--- src/rtl/sd_loader_pkg.sv ---
// sd_loader_pkg: shared types and helpers for the SD word loader.
//   state_t    - loader FSM encoding
//   idx_width  - width of the byte-lane index for a given word size
//   strb_mask  - byte-enable mask for a partially filled word
package sd_loader_pkg;

  typedef enum logic [2:0] {
    ST_IDLE,
    ST_LOAD,
    ST_FLUSH,
    ST_DRAIN,
    ST_DONE
  } state_t;

  // A 1-byte word still needs a 1-bit index so the packer logic is uniform.
  function automatic int idx_width(input int word_bytes);
    return (word_bytes > 1) ? $clog2(word_bytes) : 1;
  endfunction

  // Mask with one bit per filled lane. Lanes fill from bit 0 upward in
  // little-endian order and from the MS lane downward in big-endian order.
  function automatic logic [7:0] strb_mask(input int filled, input int word_bytes,
                                           input bit big_endian);
    logic [7:0] m;
    int         lane;
    m = '0;
    for (int i = 0; i < 8; i++) begin
      if (i < filled && i < word_bytes) begin
        lane = big_endian ? (word_bytes - 1 - i) : i;
        m[lane[2:0]] = 1'b1;
      end
    end
    return m;
  endfunction

endpackage

--- src/rtl/sd_word_fifo.sv ---
// sd_word_fifo: synchronous word FIFO with a registered head.
//   clk, rst      clock, asynchronous active-high reset
//   clear         synchronous flush to empty
//   push/push_data write request; ignored when full unless popping the same cycle
//   pop           consume the head (only effective while out_valid)
//   full, empty   occupancy flags (the displayed head counts as an entry)
//   out_valid/out_data registered head; appears the cycle after an entry lands
module sd_word_fifo #(
  parameter int DW    = 36,
  parameter int DEPTH = 8
) (
  input  logic          clk,
  input  logic          rst,
  input  logic          clear,
  input  logic          push,
  input  logic [DW-1:0] push_data,
  input  logic          pop,
  output logic          full,
  output logic          empty,
  output logic          out_valid,
  output logic [DW-1:0] out_data
);

  localparam int PW = (DEPTH > 1) ? $clog2(DEPTH) : 1;
  localparam int CW = PW + 1;

  logic [DW-1:0] mem [DEPTH];
  logic [PW-1:0] wr_ptr, rd_ptr, rd_ptr_nx;
  logic [CW-1:0] count, held;
  logic          do_pop, push_ok;

  assign full      = (count == CW'(DEPTH));
  assign empty     = (count == '0);
  assign do_pop    = pop && out_valid;
  // A pop frees the slot the push lands in, so a full FIFO still accepts.
  assign push_ok   = push && (!full || do_pop);
  // Entries already stored before this edge, after the pop; a same-cycle
  // push is not visible at the head until the following cycle.
  assign held      = count - CW'(do_pop);
  assign rd_ptr_nx = rd_ptr + PW'(do_pop);

  always_ff @(posedge clk) begin
    if (push_ok) mem[wr_ptr] <= push_data;
  end

  always_ff @(posedge clk or posedge rst) begin
    if (rst) begin
      wr_ptr    <= '0;
      rd_ptr    <= '0;
      count     <= '0;
      out_valid <= 1'b0;
      out_data  <= '0;
    end else if (clear) begin
      wr_ptr    <= '0;
      rd_ptr    <= '0;
      count     <= '0;
      out_valid <= 1'b0;
      out_data  <= '0;
    end else begin
      if (push_ok) wr_ptr <= wr_ptr + 1'b1;
      rd_ptr    <= rd_ptr_nx;
      count     <= held + CW'(push_ok);
      out_valid <= (held != '0);
      if (held != '0) out_data <= mem[rd_ptr_nx];
    end
  end

endmodule

--- src/rtl/sd_word_loader.sv ---
// sd_word_loader: packs the SD reader byte stream into words and writes
// them to memory through a small FIFO.
//   clk, rst            clock, asynchronous active-high reset
//   start               pulse; begins a load from IDLE or DONE
//   in_valid/in_byte    byte stream from the SD reader (cannot be stalled)
//   in_end              level; source has no more bytes
//   wr_valid/wr_ready   write handshake; wr_addr/wr_data/wr_strb the word
//   busy, done          load in progress / all words written (sticky)
//   overflow            sticky; a word was dropped on a full FIFO
//   bytes_loaded        bytes accepted in this load
module sd_word_loader
  import sd_loader_pkg::*;
#(
  parameter int                WORD_BYTES = 4,
  parameter int                FIFO_DEPTH = 8,
  parameter int                ADDR_W     = 32,
  parameter logic [ADDR_W-1:0] BASE_ADDR  = '0,
  parameter logic [31:0]       BIN_SIZE   = 32'h0010_0000,
  parameter bit                BIG_ENDIAN = 1'b0
) (
  input  logic                    clk,
  input  logic                    rst,
  input  logic                    start,
  input  logic                    in_valid,
  input  logic [7:0]              in_byte,
  input  logic                    in_end,
  output logic                    wr_valid,
  input  logic                    wr_ready,
  output logic [ADDR_W-1:0]       wr_addr,
  output logic [8*WORD_BYTES-1:0] wr_data,
  output logic [WORD_BYTES-1:0]   wr_strb,
  output logic                    busy,
  output logic                    done,
  output logic                    overflow,
  output logic [31:0]             bytes_loaded
);

  localparam int              IW       = idx_width(WORD_BYTES);
  localparam int              DW       = 8 * WORD_BYTES;
  localparam logic [IW-1:0]   IDX_LAST = IW'(WORD_BYTES - 1);

  state_t                 state, state_nx;
  logic [IW-1:0]          idx, lane;
  logic [DW-1:0]          word_q, word_merged, push_data;
  logic [WORD_BYTES-1:0]  push_strb;
  logic [7:0]             part_mask;
  logic                   take_byte, word_full, push, clear, xfer;
  logic                   fifo_full, fifo_empty;
  logic [DW+WORD_BYTES-1:0] fifo_out;

  assign xfer = wr_valid && wr_ready;

  always_ff @(posedge clk or posedge rst) begin
    if (rst) state <= ST_IDLE;
    else     state <= state_nx;
  end

  always_comb begin
    state_nx  = state;
    take_byte = 1'b0;
    clear     = 1'b0;
    case (state)
      ST_IDLE, ST_DONE: begin
        if (start) begin
          state_nx = ST_LOAD;
          clear    = 1'b1;
        end
      end
      ST_LOAD: begin
        if (bytes_loaded >= BIN_SIZE) begin
          state_nx = ST_FLUSH;
        end else if (in_valid) begin
          take_byte = 1'b1;
          if ({1'b0, bytes_loaded} + 33'd1 >= {1'b0, BIN_SIZE}) state_nx = ST_FLUSH;
        end else if (in_end) begin
          state_nx = ST_FLUSH;
        end
      end
      ST_FLUSH: state_nx = ST_DRAIN;
      ST_DRAIN: if (fifo_empty && !wr_valid) state_nx = ST_DONE;
      default:  state_nx = ST_IDLE;
    endcase
  end

  // Merge the arriving byte into its lane; a completed word is pushed
  // straight from this merged value so it lands in the same cycle.
  assign lane = BIG_ENDIAN ? (IDX_LAST - idx) : idx;

  always_comb begin
    word_merged = word_q;
    word_merged[lane*8 +: 8] = in_byte;
  end

  assign word_full = take_byte && (idx == IDX_LAST);
  assign push      = word_full || ((state == ST_FLUSH) && (idx != '0));
  assign push_data = word_full ? word_merged : word_q;
  assign part_mask = strb_mask(int'(idx), WORD_BYTES, BIG_ENDIAN);
  assign push_strb = word_full ? '1 : part_mask[WORD_BYTES-1:0];

  always_ff @(posedge clk or posedge rst) begin
    if (rst) begin
      idx          <= '0;
      word_q       <= '0;
      bytes_loaded <= '0;
      overflow     <= 1'b0;
      wr_addr      <= BASE_ADDR;
    end else if (clear) begin
      idx          <= '0;
      word_q       <= '0;
      bytes_loaded <= '0;
      overflow     <= 1'b0;
      wr_addr      <= BASE_ADDR;
    end else begin
      if (take_byte) begin
        bytes_loaded <= bytes_loaded + 32'd1;
        if (word_full) begin
          idx    <= '0;
          word_q <= '0;   // unfilled lanes of a later partial word read zero
        end else begin
          idx    <= idx + 1'b1;
          word_q <= word_merged;
        end
      end
      if (push && fifo_full && !xfer) overflow <= 1'b1;
      if (xfer) wr_addr <= wr_addr + ADDR_W'(WORD_BYTES);
    end
  end

  sd_word_fifo #(
    .DW    (DW + WORD_BYTES),
    .DEPTH (FIFO_DEPTH)
  ) u_fifo (
    .clk       (clk),
    .rst       (rst),
    .clear     (clear),
    .push      (push),
    .push_data ({push_strb, push_data}),
    .pop       (xfer),
    .full      (fifo_full),
    .empty     (fifo_empty),
    .out_valid (wr_valid),
    .out_data  (fifo_out)
  );

  assign wr_data = fifo_out[DW-1:0];
  assign wr_strb = fifo_out[DW +: WORD_BYTES];
  assign done    = (state == ST_DONE);
  assign busy    = (state == ST_LOAD) || (state == ST_FLUSH) || (state == ST_DRAIN);

endmodule

--- config.mk ---
export PLATFORM = asap7
export DESIGN_NAME = sd_word_loader
export DESIGN_NICKNAME = d
export VERILOG_FILES = /design/src/rtl/sd_loader_pkg.sv /design/src/rtl/sd_word_fifo.sv /design/src/rtl/sd_word_loader.sv
export SDC_FILE = /design/constraint.sdc
export NUM_CORES = 1
export LEC_CHECK = 0
export BUFFER_PORTS_ARGS = -buffer_cell BUFx4_ASAP7_75t_R
export CAP_MARGIN = 40
export CORE_UTILIZATION = 25
export CORNER = WC
export DETAILED_ROUTE_END_ITERATION = 12
export PLACE_DENSITY = 0.44
export SETUP_SLACK_MARGIN = 5.0
export SLEW_MARGIN = 5
export SYNTH_ARGS = -nofsm -noshare
export SYNTH_HDL_FRONTEND = slang
export SYNTH_SLANG_ARGS = --single-unit
--- constraint.sdc ---
# times in ps, capacitances in fF
create_clock -name clk -period 1770 [get_ports clk]
set_clock_uncertainty 5 [all_clocks]
set_input_delay 354 -clock clk [delete_from_list [all_inputs] [get_ports clk]]
set_output_delay 354 -clock clk [all_outputs]
set_load 0.5 [all_outputs]
=== Word level (Yosys, flattened, before mapping) ===
Memory sizes are Yosys's and may differ from the RTL's.
Index checks and enable logic that the tools add are counted.

* Flip-flop bits (word level): 149
* Latch bits: 0
* Bits in writable memories: 288
* ROM bits: 0
* Output and inout bits: 104
* Word-level logic and storage cells: 103
* Memories: 1

* $add $sub $neg: 9
* $mul: 0
* Divide/modulo/power cells: 0
* Magnitude comparators: 5
* Equality and inequality tests: 10
* Shifts and indexed selects: 2
* Muxes and demuxes: 39
* Bitwise gates (word level): 0
* Reductions and logical operators: 26

{| class="wikitable"
|+ Memory list
! memory !! words !! bits a word !! rd ports !! clocked after Yosys merged registers in !! wr ports !! line !! text
|-
| u_fifo.mem || 8 || 36 || 1 || 0 || 1 || sd_word_fifo.sv:27 || <nowiki>logic [DW-1:0] mem [DEPTH];</nowiki>
|}

{| class="wikitable"
|+ Operator list
! operator !! number
|-
| $mux 32 || 8
|-
| $mux 36 || 2
|-
| $neg 5->34 || 1
|-
| $shift 8x34->32 const A || 1
|-
| $shiftx 8x34->32 || 1
|-
| $add 32x1->33 const B || 1
|-
| $ge 33x21->1 const B || 1
|-
| $add 32x1->32 const B || 1
|-
| $add 32x3->32 const B || 1
|-
| $bwmux 32 || 1
|-
| $ge 32x21->1 const B || 1
|-
| $mux 3 || 9
|-
| $mux 1 || 13
|-
| $pmux 3 s4 || 1
|-
| $reduce_bool 2->1 || 6
|-
| $logic_and 1x1->1 || 8
|-
| $mux 4 || 2
|-
| $ne 4x4->1 const B || 2
|-
| $eq 3x2->1 const B || 2
|-
| $mux 2 || 3
|-
| $add 4x1->4 || 1
|-
| $eq 4x4->1 const B || 1
|-
| $logic_not 4->1 || 1
|-
| $logic_or 1x1->1 || 4
|-
| 15 further kinds || 19
|}

=== Longest topological paths before layout ===
Gate-level depths: netlist of run 1.

* Depth after elaboration: 9
* Mapped depth: 10
* Gate-level depth less buffers: 6

=== Modules after synthesis ===
Synthesis of run 1 repeated with hierarchy kept, for this count alone.

* Cell total of the unflattened synthesis: 2350
* Area, all modules: 317.654 um^2

{| class="wikitable"
|+ Modules (own cells, without submodules)
! module !! times used !! cells an instance !! area an instance (um^2) !! sequential area each (um^2)
|-
| sd_word_fifo || 1 || 1810 || 242.028 || 101.798
|-
| sd_word_loader || 1 || 540 || 75.626 || 37.908
|}

=== Least setup slack after synthesis of run 1 ===
Ideal clock, no wire load.

* Path kind: input to register
* From: in wr_ready
* To: reg u_fifo.out_data[10]
* Library setup time: 11.2 ps
* Arrival time: 729.8 ps
* Required time: 1753.8 ps
* Setup slack: 1024.0 ps
* Cell stages on the path: 9
* Cell sequence: INVx2 > OR3x1 > BUFx6f > XNOR2x2 > BUFx6f > AOI211x1 > OR3x1 > AO32x1 > BUFx2

* Longest elaborated chain between the ends: 6
* Elaborated cells between the ends (all ways): 9
* Those cells by class: add/sub (2); mux (2); reduce/logical (4); memory (1)

{| class="wikitable"
|+ Ends and longest elaborated chain
! element !! line !! text
|-
| start, declared || sd_word_loader.sv:28 || <nowiki>input logic wr_ready,</nowiki>
|-
| $logic_and 1x1->1 (*) || sd_word_loader.sv:51 || <nowiki>assign xfer = wr_valid && wr_ready;</nowiki>
|-
| $logic_and 1x1->1 (*) || sd_word_fifo.sv:34 || <nowiki>assign do_pop = pop && out_valid;</nowiki>
|-
| $add 3x1->3 || sd_word_fifo.sv:40 || <nowiki>assign rd_ptr_nx = rd_ptr + PW'(do_pop);</nowiki>
|-
| $mem_v2 8x36 || - ||
|-
| $mux 36 || sd_word_fifo.sv:64 || <nowiki>if (held != '0) out_data <= mem[rd_ptr_nx];</nowiki>
|-
| $mux 36 || sd_word_fifo.sv:53 || <nowiki>end else if (clear) begin</nowiki>
|-
| end signal, assigned || sd_word_fifo.sv:64 ||
|-
| end, declared || sd_word_fifo.sv:21 || <nowiki>output logic [DW-1:0] out_data</nowiki>
|}

Every way passes the cells marked *; elsewhere a longest branch is shown, timed or not. The select of a mux whose other input is x is not followed.
A chain may end at the register's enable or synchronous reset.

=== Final worst setup path of run 1 ===
* From: in wr_ready
* To: reg u_fifo.out_data[7]

The elaborated chain is that of the path after synthesis.

==> flow_summary.yaml, run 1 <==
setup_path:
  worstPathCellList: "BUFx4, INVx2, OR3x1, BUFx5, NAND2x2, BUFx5, AOI211x1, OR3x1, AO32x1"
  crit_family: "buffers and inverters"
  cp.buffers_inverters: 4
  slowest_stage: "BUFx5"
  slowest_delay_ps: 153
  required_ps: 1889
  reg2regPathDepth: 7
  cp_data_arrival_time_ps: 1154
  path_class: "primary input to register"
  worst-path-stages: 9
  worst_setup_path_start_kind: "primary input"
  crit_fanout: 60
  setup.worst_path.end_class: "register"
timing:
  slew_viol_final: 0
  slew_headroom: 0.126
  rsz0062_at_grt: "false"
  finalSetupViolCount: 0
  min_period_over_period: 0.584
  tns_ps: 0
  hold_violations: 0
  tightest_slew_ps: 280
  min_period_ps: 1034
  max_freq_mhz: 967
floorplanning:
  die-area_sq_mm: 0.00137
  fp.dieH_microns: 37.1
  initial_core_util: 0.252
  std_cell_rows: 129
  io_pins: 118
  core_sq_mm: 0.00122
  die_width_microns: 37.1
synthesis:
  yosysWarningCount: 1
  synth_cells: 2108
  yosys-top-cells-area: "DFFHQNx1 27%, DFFASRHQNx1 18%, AOI211x1 8.5%"
  synthArstFlopShare: 0.338
  synth_top_area_share: 0.273
  synth_ff_type: "DFFHQNx1"
  syn_area_sq_um: 308
  seq_area_frac_synth: 0.454
  syn_area_per_cell_sq_um: 0.146
  yosysMostFrequentCell: "DFFHQNx1"
  synth_top_area_cell: "DFFHQNx1"
  ys_top_cells_by_count: "288 x DFFHQNx1, 234 x AND2x2, 203 x AOI21x1"
  yosysUniqueCellTypes: 40
  ys_seq_elements: 435
power:
  power_w: 0.00103
  power.switching_w: 0.000374
  p_leak_nw: 3950
  pwr-share-comb: 0.409
  internal_power_w: 0.000654
  seqPwrFrac: 0.406
  p_sw_frac: 0.362
  clockPowerShare: 0.184
  irDropWorstVdd_mv: 1.49
  powerDensity_mw_per_mm2: 3100
clock_tree:
  cts_buffers: 28
  cts.sinks: 435
  hold_buffers: 0
  cts_tree: "done"
  cts-root-buf: "BUFx8"
  clock_path_buffers: 3
  clk_pin_slew_ps: 23
  htree_levels: 1
  cts_setup_buffers: 0
  clock_latency_ps: 147
  ctsResizeCount: 0
placed_design:
  place.gp.congestion: 0.541
  post-dp-hpwl_mm: 5.06
  io_buffers: 115
  dpl_cell_area_sq_um: 320
status:
  outcome: "complete, no violations"
routing:
  antenna_left: 0
  wl_m3_mm: 4.04
  viasPerCell: 7.91
  drt_iter0_drc: 311
  avgRoutedWirePerCell_microns: 3.28
  drc: 0
  wl_m2_mm: 3.66
  drt_first_pass_iters: 4
  drt-total-wl_mm: 8.39
  vias: 20241
  route.m4.wl_microns: 537
hold_path:
  hold_class: "register to register"
  holdPathStages: 1
finish:
  fin_area_sq_um: 332
  multi_input_area_sq_um: 145
  register_area_sq_um: 140
  diodes: 0
  post-route-util: 0.272
  fillers: 5278
  nets: 2227
  drive_above_1_share: 0.289
  areaGrowthSynthToFinish_pct: 8.09
grt:
  overflow: 0
  grt_pass1_wl_mm: 12.0
  top_usage_layer: "M2"
  grt_usage: 0.0712
  grt_use_m4: 0.0154
  grt_pass1_vias: 18273
  grt_util_m2: 0.176
  grt_util_m3: 0.144
  grt_max_degree: 78
flow_run:
  drv_cap: 0
-- cell families after synthesis --
| family | share of synthesized area |
|---|---|
| flops | 0.454 |
| simple gates | 0.204 |
| compound gates | 0.252 |
| buf+inv | 0.0751 |
| other cells | 0.000284 |
| xor+xnor | 0.0152 |
-- layout make-up --
type                            instances  area share
Tie cell                              149      0.0196
Clock buffer                           46      0.0339
Clock inverter                          6     0.00228
Multi-Input combinational cell       1331       0.435
Sequential cell                       435       0.420
Tap cell                              323      0.0283
Timing Repair Buffer                  150      0.0445
Inverter                              118      0.0158
-- metal layers --
metal,share of wire,vias up
M2,0.44,11954
M4,0.064,115
M5,0.018,0
M1,-,7263
M6,0,0
M7,0,-
M3,0.48,909
-- worst reg2reg max path, stage by stage (launching register included) --
cell and delay [ps]:
DFFASRHQNx1 139, OR3x1 123, BUFx5 112, NAND2x2 174, BUFx2 164, AOI211x1 80, OR3x1 54, AO32x1 50
-- power groups by stage --
| stage | logic, W | registers (W) | clock network (W) |
|---|---|---|---|
| CTS | 0.000426 | 0.000420 | 0.000193 |
| floorplan | 0.000384 | 0.000415 | 0 |
| global route | 0.000447 | 0.000425 | 0.000201 |
| finish | 0.000422 | 0.000419 | 0.000190 |
| detailed placement | 0.000425 | 0.000427 | 0 |
| global placement | 0.000421 | 0.000426 | 0 |
-- path summary, 6_finish.rpt --
path                                        start                  end  slack [ps]
worst max-delay path                     wr_ready   u_fifo.out_data[7]         736
worst min-delay path            u_fifo.mem[4][32]    u_fifo.mem[4][32]          70
worst max register to register   u_fifo.out_valid  u_fifo.out_data[26]         851
worst min register to register  u_fifo.mem[4][32]    u_fifo.mem[4][32]          70
max in group asynchronous                     rst               idx[0]        1270
min in group asynchronous                     rst          wr_addr[15]         269
-- per-stage QoR --
stage	setup WS [ps]	std cells	hold slack, ps
4_1_cts	763	2558	71.1
2_1_floorplan	709	2255	66.8
5_1_grt	721	2558	72.5
3_3_place_gp	628	2506	69.0
3_5_place_dp	612	2506	70.1
6_report	736	2558	70.1
-- state kept, by name, summed over array words and instances, names as in the netlist --
signal and count:
bytes_loaded 32, idx 2, overflow 1, state 3, u_fifo.count 4, u_fifo.mem 288
u_fifo.out_data 36, u_fifo.out_valid 1, u_fifo.rd_ptr 3, u_fifo.wr_ptr 3, word_q 32, wr_addr 30
-- placed cells by master (no fill, tap or decap), drive strengths merged, types with 99 or more instances in the layout --
| cell type | count |
|---|---|
| TIEHI | 147 |
| NAND2 | 126 |
| OR3 | 99 |
| BUF | 196 |
| AND3 | 140 |
| AOI21 | 203 |
| OA21 | 117 |
| AND2 | 234 |
| DFFHQN | 288 |
| INV | 123 |
| AOI211 | 150 |
| DFFASRHQN | 147 |
(Power assumes the default switching activity.)
==> inputs of run 2 (changes only) <==
==> constraint.sdc (replaced) <==
# times in ps, capacitances in fF
create_clock -name clk -period 1000 [get_ports clk]
set_clock_uncertainty 5 [all_clocks]
set_input_delay 200 -clock clk [delete_from_list [all_inputs] [get_ports clk]]
set_output_delay 200 -clock clk [all_outputs]
set_load 0.5 [all_outputs]
==> run 2 against run 1 <==
Net effect:
- die area unchanged
- sequential cell count is the same
- cell area shrank 0.32%
==> flow_summary.yaml, run 2 (synthesis gave the netlist of run 1 again) <==
status:
  outcome: "complete, no violations"
setup_path:
  required_ps: 1119
  r2r_slack_ps: 268
  crit_fanout: 23
  path_class: "register to register"
  setup.worst_path.end_class: "register"
  worst_setup_path_start_kind: "register"
  cp_data_arrival_time_ps: 851
routing:
  vias: 20224
  drt_first_pass_iters: 4
  wl_m2_mm: 3.63
  wl_m3_mm: 4.07
  drt_iter0_drc: 314
  avgRoutedWirePerCell_microns: 3.30
  antenna_left: 0
  viasPerCell: 7.90
  drc: 0
  route.m4.wl_microns: 603
  drt-total-wl_mm: 8.44
floorplanning:
  die_width_microns: 37.1
  std_cell_rows: 129
  fp.dieH_microns: 37.1
  die-area_sq_mm: 0.00137
  io_pins: 118
  initial_core_util: 0.252
  core_sq_mm: 0.00122
finish:
  reg_top3: "u_fifo.mem x288, u_fifo.out_data x36"
  final_cell_mix: "288 x DFFHQNx1, 234 x AND2x2, 203 x AOI21x1"
  regMostFlops: "u_fifo.mem"
  multi_input_area_sq_um: 145
  drive_above_1_share: 0.289
  diodes: 0
  register_area_sq_um: 140
  areaGrowthSynthToFinish_pct: 7.74
  nets: 2232
  fillers: 5316
  largest_register_ffs: 288
  layout_commonest_cell: "DFFHQNx1"
timing:
  min_period_over_period: 0.732
  slew_headroom: 0.143
  rsz0062_at_grt: "false"
  tns_ps: 0
  slew_viol_final: 0
  tightest_slew_ps: 274
  min_period_ps: 732
  hold_violations: 0
  whs_ps: 70.2
  finalSetupViolCount: 0
  timing.final.ws_setup_ps: 268
  max_freq_mhz: 1370
clock_tree:
  cts_buffers: 27
  hold_buffers: 0
  htree_levels: 1
  cts_tree: "done"
  clock_latency_ps: 145
  clock_path_buffers: 3
  cts_setup_buffers: 0
  clk_pin_slew_ps: 25
  cts.sinks: 435
  ctsResizeCount: 0
  cts-root-buf: "BUFx8"
placed_design:
  io_buffers: 115
  place.gp.congestion: 0.540
  post-dp-hpwl_mm: 5.01
  pre_cts_slack_ps: 217
hold_path:
  hold_class: "register to register"
power:
  powerDensity_mw_per_mm2: 5420
  p_leak_nw: 3930
  irDropWorstVdd_mv: 3.06
  power_w: 0.00179
flow_run:
  drv_cap: 0
grt:
  grt_pass1_wl_mm: 12.1
  grt_max_degree: 76
  grt_usage: 0.0718
  overflow: 0
  grt_pass1_vias: 18186
## run 2: cell types whose count changed in the layout (fill, tap and decap cells not counted), sizes merged
cell	previous run	this run
BUF	196	198
INV	123	124
CKINVDC	1	0
## run 2: worst max-delay path, cell delays in order, from the launching register on
cell	delay (ps)
DFFASRHQNx1	140
INVx4	36
AND3x1	151
XNOR2x2	86
BUFx2	117
AOI211x1	51
OR3x1	54
AO32x1	47
## run 2: through the flow
stage | utilization | cell area [sq um] | cells
final | 0.271 | 331 | 2560
after global routing | 0.271 | 331 | 2560
after CTS | 0.271 | 331 | 2560
after detailed placement | 0.263 | 321 | 2512
after global placement | 0.263 | 321 | 2512
after floorplan | - | 314 | 2255
## run 2: final cells by class
type	instances	area share
Timing Repair Buffer	156	0.0463
Tap cell	323	0.0284
Tie cell	149	0.0197
Sequential cell	435	0.422
Clock buffer	42	0.0301
Inverter	118	0.0159
Multi-Input combinational cell	1331	0.437
Clock inverter	6	0.00136
## run 2: power breakdown
part           switching (W)  internal (W)
logic               0.000396      0.000347
clock network       0.000146      0.000163
registers           0.000114      0.000624
## run 2: final timing paths
path / start / end / cells after the start
setup / recovery: u_fifo.out_valid / u_fifo.out_data[13] / 7
setup reg to reg: u_fifo.out_valid / u_fifo.out_data[13] / 7
min in group asynchronous: rst / u_fifo.out_data[8] / 2
hold / removal: u_fifo.mem[1][32] / u_fifo.mem[1][32] / 1
hold reg to reg: u_fifo.mem[1][32] / u_fifo.mem[1][32] / 1
max in group asynchronous: rst / u_fifo.out_data[2] / 3
## run 2: metal layers
layer / vias up / GRT usage / part of all wire
M7: - / 0 / 0
M6: 0 / 0 / 0
M5: 0 / 0.0108 / 0.017
M4: 95 / 0.0177 / 0.071
M3: 914 / 0.145 / 0.48
M2: 11944 / 0.176 / 0.43
M1: 7271 / - / -
==> inputs of run 3 (changes only) <==
--- a/config.mk
+++ b/config.mk
@@ -10,7 +10,7 @@
 export CORE_UTILIZATION = 25
 export CORNER = WC
 export DETAILED_ROUTE_END_ITERATION = 12
-export PLACE_DENSITY = 0.44
+export PLACE_DENSITY = 0.45
 export SETUP_SLACK_MARGIN = 5.0
 export SLEW_MARGIN = 5
 export SYNTH_ARGS = -nofsm -noshare
==> constraint.sdc (replaced) <==
# times in ps, capacitances in fF
create_clock -name clk -period 658 [get_ports clk]
set_clock_uncertainty 5 [all_clocks]
set_input_delay 131.6 -clock clk [delete_from_list [all_inputs] [get_ports clk]]
set_output_delay 131.6 -clock clk [all_outputs]
set_load 0.5 [all_outputs]
==> run 3 against run 2 <==
Net effect:
- routed wire length decreased by 2.3%
- global-route usage decreased by 0.17 points
- clock power increased by 61%
- cell area increased by 1.5%
- die area unchanged
- sequential cell count unchanged
- sequential share of layout area decreased by 0.63 points
- worst hold slack got worse by 37 ps
==> flow_summary.yaml, run 3 (synthesis gave the netlist of run 1 again) <==
status:
  outcome: "complete, no violations"
grt:
  grt_pass1_wl_mm: 12.0
  overflow: 0
  grt_max_degree: 63
  grt_pass1_vias: 18439
  grt_usage: 0.0702
setup_path:
  r2r-start: "bytes_loaded[20]"
  worst_setup_path_start_kind: "register"
  reg2regPathDepth: 6
  critPathLaunch: "bytes_loaded[20]"
  r2r_slack_ps: 64
  endpoint: "u_fifo.mem[2][11]"
  setup.worst_path.end_class: "register"
  crit_fanout: 13
  required_ps: 779
  path_class: "register to register"
  rr_endpoint: "u_fifo.mem[2][11]"
  cp_data_arrival_time_ps: 715
power:
  seqPwrFrac: 0.406
  power.switching_w: 0.00101
  irDropWorstVdd_mv: 3.25
  p_sw_frac: 0.365
  powerDensity_mw_per_mm2: 8220
  internal_power_w: 0.00175
  p_leak_nw: 4060
  clockPowerShare: 0.179
  pwr-share-comb: 0.414
routing:
  drc: 0
  drt-total-wl_mm: 8.25
  vias: 20348
  viasPerCell: 7.83
  avgRoutedWirePerCell_microns: 3.17
  antenna_left: 0
  drt_first_pass_iters: 4
  drt_iter0_drc: 350
clock_tree:
  hold_buffers: 1
  clock_path_buffers: 3
  cts_tree: "done"
  htree_levels: 1
  cts-root-buf: "BUFx8"
  clk_pin_slew_ps: 23
  cts_buffers: 27
  clock_latency_ps: 146
  ctsResizeCount: 0
  cts.sinks: 435
  cts_setup_buffers: 0
floorplanning:
  die_width_microns: 37.1
  die-area_sq_mm: 0.00137
  initial_core_util: 0.252
  std_cell_rows: 129
  io_pins: 118
  fp.dieH_microns: 37.1
  core_sq_mm: 0.00122
timing:
  slew_headroom: 0.148
  min_period_over_period: 0.903
  min_period_ps: 594
  max_freq_mhz: 1680
  finalSetupViolCount: 0
  rsz0062_at_grt: "false"
  slew_viol_final: 0
  tightest_slew_ps: 273
  hold_violations: 0
  tns_ps: 0
placed_design:
  place.gp.congestion: 0.539
  io_buffers: 115
  post-dp-hpwl_mm: 5.31
  dpl_cell_area_sq_um: 325
finish:
  layout_commonest_cell: "DFFHQNx1"
  areaGrowthSynthToFinish_pct: 9.37
  largest_register_ffs: 288
  final_cell_mix: "288 x DFFHQNx1, 234 x AND2x2, 203 x AOI21x1"
  diodes: 0
  nets: 2270
  fillers: 5290
  reg_top3: "u_fifo.mem x288, u_fifo.out_data x36"
  regMostFlops: "u_fifo.mem"
  drive_above_1_share: 0.302
  fin_area_sq_um: 336
hold_path:
  hold_class: "primary input to async pin"
flow_run:
  drv_cap: 0
run 3: stage by stage:
stage / total power (W) / hold WS [ps] / worst slack (ps) / util / cells
4_1_cts: 0.00279 / 24.5 / 61.2 / 0.276 / 2600
6_report: 0.00277 / 33.0 / 63.9 / 0.276 / 2600
3_5_place_dp: 0.00230 / 69.7 / 50.7 / 0.266 / 2549
5_1_grt: 0.00288 / 22.8 / 39.0 / 0.276 / 2600
3_3_place_gp: 0.00229 / 69.6 / 60.7 / 0.266 / 2549
2_1_floorplan: 0.00214 / 66.8 / 134 / - / 2255
run 3: metal layers:
| layer | track usage | part of all wire | vias to the layer above | routed length (microns) |
|---|---|---|---|---|
| M1 | - | - | 7348 | - |
| M2 | 0.175 | 0.44 | 12045 | 3620 |
| M3 | 0.142 | 0.48 | 877 | 3970 |
| M4 | 0.0155 | 0.065 | 78 | 538 |
| M5 | 0.00800 | 0.015 | 0 | 121 |
| M6 | 0 | 0 | 0 | 0 |
| M7 | 0 | 0 | - | 0 |
run 3: cell type report:
cell class              instances  area (sq um)  share of cell area
repair buffers                194          19.4              0.0578
tie cells                     149          6.52              0.0194
clock buffers                  44          10.8              0.0321
inverters                     118          5.29              0.0157
clock inverters                 6         0.510             0.00152
flip-flops and latches        435           140               0.415
well taps                     323          9.42              0.0280
multi-input cells            1331           145               0.430
run 3: worst min-delay path by stage:
stage / slack, ps / depth (start not counted) / startpoint / to
finish: 33 / 3 / rst / wr_addr[26]
global route: 23 / 2 / start / state[0]
CTS: 25 / 2 / start / state[0]
detailed placement: 70 / 1 / u_fifo.mem[7][32] / u_fifo.mem[7][32]
global placement: 70 / 1 / u_fifo.mem[7][32] / u_fifo.mem[7][32]
floorplan: 67 / 1 / u_fifo.mem[1][32] / u_fifo.mem[1][32]
run 3: critical path, cell delays in order, from the launching register on:
cell,delay [ps]
DFFASRHQNx1,118
AND4x1,50
AND5x2,63
NAND3x2,68
AO211x2,118
BUFx2,107
AOI21x1,30
run 3: power groups by stage:
stage	logic, W	clock network, W	registers [W]
global placement	0.00115	0	0.00114
CTS	0.00116	0.000506	0.00112
floorplan	0.00103	0	0.00111
finish	0.00115	0.000496	0.00112
global route	0.00122	0.000524	0.00114
detailed placement	0.00116	0	0.00114
